$ cat config.mk
export PLATFORM = asap7
export DESIGN_NAME = counter_seq_ctl_flat
export DESIGN_NICKNAME = d
export VERILOG_FILES = /design/src/rtl/counter_seq_ctl_pkg.sv /design/src/rtl/counter_seq_ctl_if.sv /design/src/rtl/counter_seq_ctl_count_reg.sv /design/src/rtl/counter_seq_ctl.sv /design/src/flat_wrapper.sv
export SDC_FILE = /design/constraint.sdc
export NUM_CORES = 1
export LEC_CHECK = 0
export ABC_AREA = 1
export BUFFER_PORTS_ARGS = -buffer_cell BUFx4_ASAP7_75t_R
export CORE_MARGIN = 0.75
export CORE_UTILIZATION = 40
export CORNER = TC
export DETAILED_ROUTE_END_ITERATION = 12
export HOLD_SLACK_MARGIN = 10.0
export PLACE_DENSITY = 0.64
export SYNTH_ARGS = -nofsm -noshare
export SYNTH_HDL_FRONTEND = slang
export SYNTH_SLANG_ARGS = --single-unit
$ cat constraint.sdc
# times in ps, capacitances in fF
create_clock -name i_clk -period 1075 [get_ports i_clk]
set_input_delay 53.75 -clock i_clk [delete_from_list [all_inputs] [get_ports i_clk]]
set_output_delay 53.75 -clock i_clk [all_outputs]
set_load 2 [all_outputs]
$ cat src/rtl/counter_seq_ctl_pkg.sv
// Shared timer definitions: sequencer state encoding and mode constants.
package counter_seq_ctl_pkg;

    typedef enum logic [1:0] {
        ST_IDLE = 2'd0,
        ST_LOAD = 2'd1,
        ST_RUN  = 2'd2
    } state_t;

    localparam logic MODE_ONESHOT  = 1'b0;
    localparam logic MODE_PERIODIC = 1'b1;

endpackage

$ cat src/rtl/counter_seq_ctl_if.sv
// Control/status bundle of the timer; master drives commands, slave is the timer.
interface counter_seq_ctl_if #(
    parameter int WIDTH = 16
);
    logic             i_wr_reload;
    logic [WIDTH-1:0] i_din;
    logic             i_start;
    logic             i_stop;
    logic             i_mode;
    logic             i_tick;
    logic             i_clr_irq;
    logic [WIDTH-1:0] o_count;
    logic             o_running;
    logic             o_tc;
    logic             o_irq;

    modport master (
        output i_wr_reload, i_din, i_start, i_stop, i_mode, i_tick, i_clr_irq,
        input  o_count, o_running, o_tc, o_irq
    );

    modport slave (
        input  i_wr_reload, i_din, i_start, i_stop, i_mode, i_tick, i_clr_irq,
        output o_count, o_running, o_tc, o_irq
    );
endinterface

$ cat src/rtl/counter_seq_ctl_count_reg.sv
// Loadable down-counter built from a ripple chain of single-bit cells.
// Zero is the borrow falling out of the top cell: it is high only when every bit is 0.
module count_cell (
    input  logic i_clk,
    input  logic i_rst_n,
    input  logic i_load,
    input  logic i_en,
    input  logic i_ld_bit,
    input  logic i_borrow,
    output logic o_q,
    output logic o_borrow
);
    logic r_q;

    always_ff @(posedge i_clk or negedge i_rst_n) begin
        if (!i_rst_n) begin
            r_q <= 1'b0;
        end else if (i_load) begin
            r_q <= i_ld_bit;
        end else if (i_en) begin
            r_q <= r_q ^ i_borrow;
        end
    end

    assign o_q      = r_q;
    assign o_borrow = i_borrow & ~r_q;
endmodule

module count_reg #(
    parameter int WIDTH = 16
) (
    input  logic             i_clk,
    input  logic             i_rst_n,
    input  logic             i_load,
    input  logic             i_en,
    input  logic [WIDTH-1:0] i_ld_dat,
    output logic [WIDTH-1:0] o_count,
    output logic             o_zero
);
    // Each stage owns its borrow wire so the chain is not one self-referencing vector.
    for (genvar gi = 0; gi < WIDTH; gi++) begin : g_cell
        logic w_bin;
        logic w_bout;
        logic w_q;

        if (gi == 0) begin : g_lsb
            assign w_bin = 1'b1;
        end else begin : g_upper
            assign w_bin = g_cell[gi-1].w_bout;
        end

        count_cell u_cell (
            .i_clk    (i_clk),
            .i_rst_n  (i_rst_n),
            .i_load   (i_load),
            .i_en     (i_en),
            .i_ld_bit (i_ld_dat[gi]),
            .i_borrow (w_bin),
            .o_q      (w_q),
            .o_borrow (w_bout)
        );

        assign o_count[gi] = w_q;
    end

    assign o_zero = g_cell[WIDTH-1].w_bout;
endmodule

$ cat src/rtl/counter_seq_ctl.sv
// Timer sequencer IDLE -> LOAD -> RUN with one-shot/periodic expiry, sticky IRQ.
// TC is combinational in the expiry cycle; STOP outranks TICK and START.
module counter_seq_ctl
    import counter_seq_ctl_pkg::*;
#(
    parameter int WIDTH = 16
) (
    input  logic                i_clk,
    input  logic                i_rst_n,
    counter_seq_ctl_if.slave    bus
);
    state_t           r_state;
    logic [WIDTH-1:0] r_reload;
    logic             r_running;
    logic             r_irq;

    logic             w_zero;
    logic             w_step;
    logic             w_expire;
    logic             w_load;
    logic             w_en;
    logic [WIDTH-1:0] w_count;

    assign w_step   = (r_state == ST_RUN) && !bus.i_stop && bus.i_tick;
    assign w_expire = w_step && w_zero;
    assign w_en     = w_step && !w_zero;
    // A reload latched in the same cycle is not seen here; it waits for the next load.
    assign w_load   = (r_state == ST_LOAD) || (w_expire && (bus.i_mode == MODE_PERIODIC));

    count_reg #(.WIDTH(WIDTH)) u_count_reg (
        .i_clk    (i_clk),
        .i_rst_n  (i_rst_n),
        .i_load   (w_load),
        .i_en     (w_en),
        .i_ld_dat (r_reload),
        .o_count  (w_count),
        .o_zero   (w_zero)
    );

    always_ff @(posedge i_clk or negedge i_rst_n) begin
        if (!i_rst_n) begin
            r_state   <= ST_IDLE;
            r_reload  <= '0;
            r_running <= 1'b0;
            r_irq     <= 1'b0;
        end else begin
            if (bus.i_wr_reload) begin
                r_reload <= bus.i_din;
            end

            if (w_expire) begin
                r_irq <= 1'b1;
            end else if (bus.i_clr_irq) begin
                r_irq <= 1'b0;
            end

            case (r_state)
                ST_IDLE: begin
                    if (bus.i_start && !bus.i_stop) begin
                        r_state <= ST_LOAD;
                    end
                end
                ST_LOAD: begin
                    if (bus.i_stop) begin
                        r_state   <= ST_IDLE;
                        r_running <= 1'b0;
                    end else begin
                        r_state   <= ST_RUN;
                        r_running <= 1'b1;
                    end
                end
                ST_RUN: begin
                    if (bus.i_stop || (w_expire && (bus.i_mode == MODE_ONESHOT))) begin
                        r_state   <= ST_IDLE;
                        r_running <= 1'b0;
                    end
                end
                default: begin
                    r_state   <= ST_IDLE;
                    r_running <= 1'b0;
                end
            endcase
        end
    end

    assign bus.o_count   = w_count;
    assign bus.o_running = r_running;
    assign bus.o_tc      = w_expire;
    assign bus.o_irq     = r_irq;
endmodule

$ cat src/flat_wrapper.sv
// flat-port wrapper written by rule: the top's interface ports become plain ports
module counter_seq_ctl_flat import counter_seq_ctl_pkg::*;
#(
    parameter int WIDTH = 16
)
  (i_clk, i_rst_n, bus_i_wr_reload, bus_i_din, bus_i_start, bus_i_stop, bus_i_mode, bus_i_tick, bus_i_clr_irq, bus_o_count, bus_o_running, bus_o_tc, bus_o_irq);
  counter_seq_ctl_if #(.WIDTH(WIDTH)) bus_i ();
  input  logic i_clk;
  input  logic i_rst_n;
  input wire logic [$bits(bus_i.i_wr_reload)-1:0] bus_i_wr_reload;
  input wire logic [$bits(bus_i.i_din)-1:0] bus_i_din;
  input wire logic [$bits(bus_i.i_start)-1:0] bus_i_start;
  input wire logic [$bits(bus_i.i_stop)-1:0] bus_i_stop;
  input wire logic [$bits(bus_i.i_mode)-1:0] bus_i_mode;
  input wire logic [$bits(bus_i.i_tick)-1:0] bus_i_tick;
  input wire logic [$bits(bus_i.i_clr_irq)-1:0] bus_i_clr_irq;
  output wire logic [$bits(bus_i.o_count)-1:0] bus_o_count;
  output wire logic [$bits(bus_i.o_running)-1:0] bus_o_running;
  output wire logic [$bits(bus_i.o_tc)-1:0] bus_o_tc;
  output wire logic [$bits(bus_i.o_irq)-1:0] bus_o_irq;
  assign bus_i.i_wr_reload = bus_i_wr_reload;
  assign bus_i.i_din = bus_i_din;
  assign bus_i.i_start = bus_i_start;
  assign bus_i.i_stop = bus_i_stop;
  assign bus_i.i_mode = bus_i_mode;
  assign bus_i.i_tick = bus_i_tick;
  assign bus_i.i_clr_irq = bus_i_clr_irq;
  assign bus_o_count = bus_i.o_count;
  assign bus_o_running = bus_i.o_running;
  assign bus_o_tc = bus_i.o_tc;
  assign bus_o_irq = bus_i.o_irq;
  counter_seq_ctl #(.WIDTH(WIDTH)) u_core (.i_clk(i_clk), .i_rst_n(i_rst_n), .bus(bus_i));
endmodule
==> results.ini, run 1 <==
[drt]
viasPerCell=5.53
vias=2073
drt_first_pass_iters=2
wl_per_cell_um=1.50
detail-route-antenna-nets=0
routed_wl_um=562
drt-initial-drc-count=33
drc=0

[cts]
clock_latency_ps=54
path_clk_slew_ps=37
clockBufferDepth=2
cts_buffers=5
clock_sinks=36
cts_tree=done
root_buffer=BUFx2
htreeDepth=2

[final_layout]
drive_gt1_share_pct=34.8
fillCellCount=496
syn_to_final_growth_pct=18.9
nets=328
layout_commonest_cell=BUFx4
final_cell_mix=BUFx4, DFFASRHQNx1, TIEHIx1
antenna_cells=0
fin_util_pct=48.5

[setup_path]
timing.critical_path.mode_cell=NAND3x2
crit_path_top_delay_cell=DFFASRHQNx1
crit_family=simple AND/OR/NAND/NOR gates
end_kind=flip-flop
crit_type=flip-flop to flip-flop
slowest_delay_ps=89
path_buf_inv=1
cp.arrival_ps=525
crit_path_start_kind=flip-flop
cp_max_fo=18
worstPathRequired_ps=1109
worstPathCellList=NAND3x2 -> NOR3x2 -> NAND3x2 -> NOR3x1 -> NAND3x2 -> NOR3x2 -> NAND3x2 -> OAI21x1 -> BUFx3 -> AOI21x1 -> AOI21x1 -> NAND2x2

[sta]
slew_violations=0
rsz0062_at_grt=no
finClkSkew_ps=5.70
finalCritPeriodShare_pct=45.7
max_freq_mhz=2030
hold_viol=0
setup_viol=0
period_minus_slack_ps=491
slew-limit-headroom_pct=47.5
worstMarginPinSlew_ps=168
tns_ps=0

[floorplanning]
die_x_um=11.1
initial_core_util_pct=40.7
ios=43
coreArea_sq_um=90.3
die_y_um=11.1
core.rowCount=35
die_area_sq_um=123

[yosys]
yosysSeqAreaShare_pct=37.1
synth_comb_area_leader=simple AND/OR/NAND/NOR gates
synth_compound_area_share_pct=14.2
ys_seq_elements=36
async_reset_ff_share_pct=100
netlist_instances=240
synth_xor_area_share_pct=3.49
ys_types=24
synthAdderAreaFrac_pct=0
synth_area_sq_um=36.8
synthSimpleGateAreaFrac_pct=34.9
syn_area_per_cell_sq_um=0.153
yosys_warnings=1
synth_ff_type=DFFASRHQNx1

[global_route]
grt_pass1_vias=2055
grtUsageTotal_pct=6.17
grt_pass1_wl_um=971
grt_max_degree=37
overflow=0

[pwr]
cellLeakagePower_nw=28.8
design_power_total_uw=152
ir_drop_uv=877
power.density_nw_per_um2=3480

[placed_design]
gp_congestion=0.536
io_buffer_count=42
dp_hpwl_um=444

[run_status]
status=complete, no violations

[min_path]
hold_path_class=primary input to flip-flop

[job]
drv_cap=0

## where the power goes
part,internal (mW),switching (mW)
clock,0.00876,0.0143
combinational,0.0333,0.0413
sequential,0.0427,0.0122
total,0.0848,0.0677
## sequential cells by signal, indices dropped and copies added, names as in the netlist
register	cells
u_core.bus.o_running	1
u_core.bus.o_irq	1
u_core.r_reload	16
u_core.u_count_reg.g_cell.u_cell.o_q	16
u_core.r_state	2
## synthesized netlist by cell type (2+ instances only)
library cell	n	area [sq um]
DFFASRHQNx1	36	13.6
OAI21x1	5	0.583
AND3x1	2	0.175
AOI21x1	24	2.80
AO21x1	20	1.75
NAND3x1	11	1.76
INVx1	24	1.05
XOR2x2	8	1.28
NOR2x1	28	2.45
NAND3x2	11	3.21
NAND2x1	12	1.05
INVx3	2	0.146
NAND2x2	12	1.75
AND2x2	3	0.262
NOR3x2	7	2.04
INVx2	7	0.408
BUFx2	20	1.46
BUFx3	2	0.175
## per-layer routing
layer	vias to the layer above	wire [um]	track usage (%)
M1	817	-	-
M2	1138	247	15.5
M3	92	260	11.2
M4	26	34	1.74
M5	0	21	1.95
M6	0	0	0
M7	-	0	0
## what timing repair did
item | in CTS | in global routing
resized for setup | 0 | 0
endpoints found under the hold margin | 10 | 0
setup buffers | 0 | 0
hold buffers | 2 | 0
## cell families (layout without fill, tap and decap cells)
group           after synthesis  after routing
simple gates                 87             87
xor+xnor                      8              8
compound gates               50             50
other cells                   1             36
flops                        36             36
buf+inv                      58             88
## cell type report
type | count | area [sq um] | area share (%)
flip-flops and latches | 36 | 13.6 | 31.2
clock buffers | 6 | 0.539 | 1.23
tie cells | 36 | 1.57 | 3.60
clock inverters | 2 | 0.175 | 0.400
inverters | 34 | 1.69 | 3.86
well taps | 70 | 2.04 | 4.66
repair buffers | 46 | 4.72 | 10.8
multi-input cells | 145 | 19.4 | 44.3
## final timing paths
check	startpoint	to	slack, ps	cells past startpoint
worst max register to register	u_core.u_count_reg.g_cell[1].u_cell.o_q	u_core.u_count_reg.g_cell[10].u_cell.o_q	584	12
min in group asynchronous	i_rst_n	u_core.u_count_reg.g_cell[2].u_cell.o_q	23	2
max in group asynchronous	i_rst_n	u_core.u_count_reg.g_cell[12].u_cell.o_q	1021	2
worst min-delay path	bus_i_din[3]	u_core.r_reload[3]	19	2
worst min register to register	u_core.bus.o_irq	u_core.bus.o_irq	54	1
worst max-delay path	u_core.u_count_reg.g_cell[1].u_cell.o_q	u_core.u_count_reg.g_cell[10].u_cell.o_q	584	12
## metrics by stage
stage          cell area (sq um)  hold slack [ps]  cells  worst slack, ps
2_1_floorplan               38.3             32.6    275              678
3_3_place_gp                42.7             56.5    364              598
3_5_place_dp                42.9             56.6    365              590
4_1_cts                     43.8             17.8    375              583
5_1_grt                     43.8             13.9    375              562
6_report                    43.8             19.4    375              584
No activity file was read; power rests on OpenSTA's default activity.
==> inputs of run 2 (changes only) <==
clock period = 510 ps   (was 1075 ps; I/O delays follow)
==> results.ini, run 2 (same netlist as run 1, synthesis figures left out) <==
[run_status]
status=complete, no violations  ; unchanged

[placed_design]
post-place-ws_ps=77.7  ; was 590 ps
gp_congestion=0.539  ; was 0.536
io_buffer_count=42  ; unchanged
dp_cells=366  ; was 365
dp_hpwl_um=434  ; was 444 um

[setup_path]
reg2reg_from=u_core.u_count_reg.g_cell[0].u_cell.o_q  ; was u_core.u_count_reg.g_cell[1].u_cell.o_q
slowest_delay_ps=87  ; was 89 ps
timing.critical_path.mode_cell=NAND3x2  ; unchanged
worstPathCellList=NAND3x2 -> NOR3x2 -> NAND3x2 -> NOR3x1 -> NAND3x2 -> NOR3x2 -> NAND3x2 -> OAI21x1 -> BUFx6f -> AOI21x1 -> AOI21x1 -> NAND2x2  ; was NAND3x2 -> NOR3x2 -> NAND3x2 -> NOR3x1 -> NAND3x2 -> NOR3x2 -> NAND3x2 -> OAI21x1 -> BUFx3 -> AOI21x1 -> AOI21x1 -> NAND2x2
startpoint=u_core.u_count_reg.g_cell[0].u_cell.o_q  ; was u_core.u_count_reg.g_cell[1].u_cell.o_q
cp.arrival_ps=467  ; was 525 ps
end_kind=flip-flop  ; unchanged
cp_max_fo=11  ; was 18
r2r_slack_ps=77  ; was 584 ps
crit_family=simple AND/OR/NAND/NOR gates  ; unchanged
crit_path_top_delay_cell=DFFASRHQNx1  ; unchanged
path_buf_inv=1  ; unchanged
worstPathRequired_ps=544  ; was 1109 ps
crit_path_start_kind=flip-flop  ; unchanged
crit_type=flip-flop to flip-flop  ; unchanged

[drt]
viasPerCell=5.42  ; was 5.53
wl_per_cell_um=1.40  ; was 1.50 um
drt_first_pass_iters=2  ; unchanged
vias=2204  ; was 2,073
detail-route-antenna-nets=0  ; unchanged
routed_wl_um=571  ; was 562 um
drt-initial-drc-count=27  ; was 33
drc=0  ; unchanged
wl_m2_um=258  ; was 247 um
wl_m4_um=30  ; was 34 um
m3_length_um=263  ; was 260 um

[sta]
rsz0062_at_grt=no  ; unchanged
hold_viol=0  ; unchanged
slew_violations=0  ; unchanged
slew-limit-headroom_pct=50.6  ; was 47.5%
tns_ps=0  ; unchanged
finalCritPeriodShare_pct=84.8  ; was 45.7%
worstMarginPinSlew_ps=158  ; was 168 ps
period_minus_slack_ps=433  ; was 491 ps
finClkSkew_ps=4.78  ; was 5.70 ps
setup_viol=0  ; unchanged
worst_slack_ps=77.3  ; was 584 ps
max_freq_mhz=2310  ; was 2030 MHz

[global_route]
grt_pass1_wl_um=994  ; was 971 um
overflow=0  ; unchanged
grt_pass1_vias=2203  ; was 2,055
grtUsageTotal_pct=6.20  ; was 6.17%
grt_max_degree=37  ; unchanged

[final_layout]
layout_commonest_cell=BUFx4  ; unchanged
area.sequential_sq_um=13.6  ; unchanged
multi_input_area_sq_um=19.4  ; unchanged
nets=361  ; was 328
final_cells=407  ; was 375
antenna_cells=0  ; unchanged
final_cell_mix=BUFx4, BUFx2, DFFASRHQNx1, TIEHIx1, NOR2x1  ; was BUFx4, DFFASRHQNx1, TIEHIx1
syn_to_final_growth_pct=25.5  ; was 18.9%
drive_gt1_share_pct=40.9  ; was 34.8%
fin_util_pct=51.1  ; was 48.5%
fillCellCount=491  ; was 496

[cts]
clockBufferDepth=2  ; unchanged
cts_hold_buf=21  ; was 2
cts_tree=done  ; unchanged
cts_setup_buffers=0  ; unchanged
htreeDepth=2  ; unchanged
cts_buffers=5  ; unchanged
root_buffer=BUFx2  ; unchanged
cts-resized-gates=0  ; unchanged
clock_sinks=36  ; unchanged
clock_latency_ps=52  ; was 54 ps
path_clk_slew_ps=33  ; was 37 ps

[floorplanning]
die_y_um=11.1  ; unchanged
die_x_um=11.1  ; unchanged
initial_core_util_pct=40.7  ; unchanged
ios=43  ; unchanged
core.rowCount=35  ; unchanged
die_area_sq_um=123  ; unchanged
coreArea_sq_um=90.3  ; unchanged

[pwr]
power.density_nw_per_um2=7080  ; was 3480 nW/um^2
cellLeakagePower_nw=31.3  ; was 28.8 nW
ir_drop_uv=1970  ; was 877 uV

[job]
drv_cap=0  ; unchanged

[min_path]
hp-start=bus_i_stop  ; was bus_i_din[3]
hold_path_class=primary input to flip-flop  ; unchanged

## run 2: changes by cell type in the layout (fill, tap and decap cells not counted), sizes merged
cell	change
INV	-2
BUF	+34
## run 2: worst reg2reg max path: cells and delay by family (launching register included)
kind                   cells  stage delay [ps]
AOI/OAI and AO/OA          3               88
buffers and inverters      1               46
DFF                        1               87
and+or+nand+nor            8              195
## run 2: path summary, 6_finish.rpt
kind,endpoint,cells after the start
worst max register to register,u_core.u_count_reg.g_cell[5].u_cell.o_q,12
max in group asynchronous,u_core.u_count_reg.g_cell[14].u_cell.o_q,3
min in group asynchronous,u_core.u_count_reg.g_cell[2].u_cell.o_q,3
worst min-delay path,u_core.r_state[1],4
worst min register to register,u_core.u_count_reg.g_cell[15].u_cell.o_q,1
worst max-delay path,u_core.u_count_reg.g_cell[5].u_cell.o_q,12
## run 2: final cells by class
| type | instances | share of cell area [%] |
|---|---|---|
| Multi-Input combinational cell | 145 | 42.0 |
| Sequential cell | 36 | 29.5 |
| Timing Repair Buffer | 79 | 15.5 |
| Tap cell | 70 | 4.42 |
| Inverter | 34 | 3.66 |
| Tie cell | 36 | 3.41 |
| Clock buffer | 7 | 1.55 |
## run 2: routing by layer
layer	up-vias	part of all wire (%)	GRT usage, %
M1	882	-	-
M2	1214	45	15.6
M3	83	46	11.3
M4	25	5.3	1.58
M5	0	3.3	2.08
M6	0	0	0
M7	-	0	0
## run 2: where the power goes
part,switching (mW),leakage [nW],internal (mW)
logic,0.0881,24.4,0.0731
clock network,0.0269,0.819,0.0231
registers,0.0256,6.07,0.0901
total,0.141,31.3,0.186
## run 2: metrics by stage
step	power, mW	area, sq um	hold WS (ps)
final	0.327	46.2	12.4
after CTS	0.328	45.2	10.4
after global placement	0.276	43.0	44.8
after detailed placement	0.276	43.0	45.1
after global routing	0.340	46.2	10.0
after floorplan	0.251	38.3	4.34
==> inputs of run 3 (changes only) <==
clock period = 450 ps   (was 510 ps; I/O delays follow)
==> results.ini, run 3 (same netlist as run 1, synthesis figures left out) <==
[drt]
viasPerCell=5.29  ; was 5.42
vias=2189  ; was 2,204
routed_wl_um=554  ; was 571 um
drc=0  ; unchanged
detail-route-antenna-nets=0  ; unchanged
drt_first_pass_iters=2  ; unchanged
wl_per_cell_um=1.34  ; was 1.40 um
drt-initial-drc-count=30  ; was 27

[floorplanning]
ios=43  ; unchanged
die_x_um=11.1  ; unchanged
die_y_um=11.1  ; unchanged
core.rowCount=35  ; unchanged
initial_core_util_pct=40.7  ; unchanged
die_area_sq_um=123  ; unchanged
coreArea_sq_um=90.3  ; unchanged

[sta]
finalCritPeriodShare_pct=90.7  ; was 84.8%
setup_viol=0  ; unchanged
hold_viol=0  ; unchanged
finClkSkew_ps=5.88  ; was 4.78 ps
slew-limit-headroom_pct=51.2  ; was 50.6%
whs_ps=13.7  ; was 12.4 ps
worst_slack_ps=41.8  ; was 77.3 ps
worstMarginPinSlew_ps=156  ; was 158 ps
tns_ps=0  ; unchanged
slew_violations=0  ; unchanged
rsz0062_at_grt=no  ; unchanged
period_minus_slack_ps=408  ; was 433 ps
max_freq_mhz=2450  ; was 2310 MHz

[final_layout]
final_cells=414  ; was 407
layout_commonest_cell=BUFx2  ; was BUFx4
fin_area_sq_um=46.6  ; was 46.2 sq um
drive_gt1_share_pct=42.2  ; was 40.9%
fin_util_pct=51.5  ; was 51.1%
final_cell_mix=BUFx2, BUFx4, DFFASRHQNx1, TIEHIx1, NOR2x1  ; was BUFx4, BUFx2, DFFASRHQNx1, TIEHIx1, NOR2x1
nets=367  ; was 361
antenna_cells=0  ; unchanged
fillCellCount=497  ; was 491
syn_to_final_growth_pct=26.5  ; was 25.5%

[placed_design]
post-place-ws_ps=42.3  ; was 77.7 ps
place_area_sq_um=43.1  ; was 43.0 sq um
io_buffer_count=42  ; unchanged
gp_congestion=0.542  ; was 0.539
dp_cells=367  ; was 366
dp_hpwl_um=423  ; was 434 um

[global_route]
grt_pass1_wl_um=1000  ; was 994 um
grt_pass1_vias=2164  ; was 2,203
grt_max_degree=37  ; unchanged
grtUsageTotal_pct=6.26  ; was 6.20%
overflow=0  ; unchanged

[cts]
cts_setup_buffers=0  ; unchanged
cts_buffers=5  ; unchanged
clockBufferDepth=2  ; unchanged
clock_sinks=36  ; unchanged
htreeDepth=2  ; unchanged
root_buffer=BUFx2  ; unchanged
clock_latency_ps=56  ; was 52 ps
path_clk_slew_ps=40  ; was 33 ps
cts-resized-gates=0  ; unchanged
cts_tree=done  ; unchanged

[setup_path]
end_kind=flip-flop  ; unchanged
cp_max_fo=14  ; was 11
crit_path_start_kind=flip-flop  ; unchanged
crit_type=flip-flop to flip-flop  ; unchanged
crit_path_top_delay_cell=DFFASRHQNx1  ; unchanged
worstPathRequired_ps=502  ; was 544 ps
worstPathCellList=NAND2x2 -> NOR3x2 -> NAND3x2 -> NOR3x2 -> NAND3x2 -> NOR3x2 -> NAND3x2 -> NOR3x2 -> NAND2x2 -> OAI21x1 -> BUFx3 -> AOI21x1 -> NAND2x2  ; was NAND3x2 -> NOR3x2 -> NAND3x2 -> NOR3x1 -> NAND3x2 -> NOR3x2 -> NAND3x2 -> OAI21x1 -> BUFx6f -> AOI21x1 -> AOI21x1 -> NAND2x2
timing.critical_path.mode_cell=NOR3x2  ; was NAND3x2
slowest_delay_ps=89  ; was 87 ps
cp.arrival_ps=460  ; was 467 ps

[run_status]
status=complete, no violations  ; unchanged

[pwr]
design_power_total_uw=365  ; was 327 uW
cellLeakagePower_nw=31.6  ; was 31.3 nW
power.density_nw_per_um2=7850  ; was 7080 nW/um^2
ir_drop_uv=2170  ; was 1970 uV

[min_path]
hold_path_class=primary input to flip-flop  ; unchanged

[job]
drv_cap=0  ; unchanged

## run 3: path summary, 6_finish.rpt
path | startpoint | endpoint | slack, ps | cells after the start
setup / recovery | u_core.u_count_reg.g_cell[0].u_cell.o_q | u_core.u_count_reg.g_cell[3].u_cell.o_q | 42 | 13
hold / removal | bus_i_wr_reload | u_core.r_reload[11] | 14 | 2
setup reg to reg | u_core.u_count_reg.g_cell[0].u_cell.o_q | u_core.u_count_reg.g_cell[3].u_cell.o_q | 42 | 13
hold reg to reg | u_core.bus.o_running | u_core.bus.o_running | 56 | 1
max in group asynchronous | i_rst_n | u_core.u_count_reg.g_cell[13].u_cell.o_q | 389 | 3
min in group asynchronous | i_rst_n | u_core.r_reload[3] | 26 | 3
## run 3: cell type report
type,count,area (sq um),area share [%]
Multi-Input combinational cell,145,19.4,41.6
Sequential cell,36,13.6,29.3
Timing Repair Buffer,85,7.60,16.3
Tap cell,70,2.04,4.38
Inverter,34,1.69,3.63
Tie cell,36,1.57,3.38
Clock buffer,6,0.437,0.940
Clock inverter,2,0.190,0.407
## run 3: report_power, final
part	switching (mW)	internal, mW	total [mW]
logic	0.0991	0.0835	0.183
registers	0.0289	0.102	0.131
clock network	0.0360	0.0160	0.0521
total	0.164	0.201	0.365
## run 3: what timing repair did
item | CTS | global route
endpoints found under the setup margin | 0 | 0
hold endpoints to repair | 56 | 0
hold buffers | 39 | 0
## run 3: critical path, delay by kind of cell, from the launching register on
family                 cells  cell delay, ps
AND/OR/NAND/NOR           10             238
buffers and inverters      1              37
AO/OA/AOI/OAI              2              36
flip-flops                 1              89
## run 3: routing by layer
| layer | routed length (um) | track usage, % | up-vias |
|---|---|---|---|
| M6 | 0 | 0 | 0 |
| M2 | 246 | 15.5 | 1191 |
| M5 | 19 | 1.98 | 0 |
| M1 | - | - | 894 |
| M4 | 27 | 1.71 | 26 |
| M7 | 0 | 0 | - |
| M3 | 261 | 11.6 | 78 |
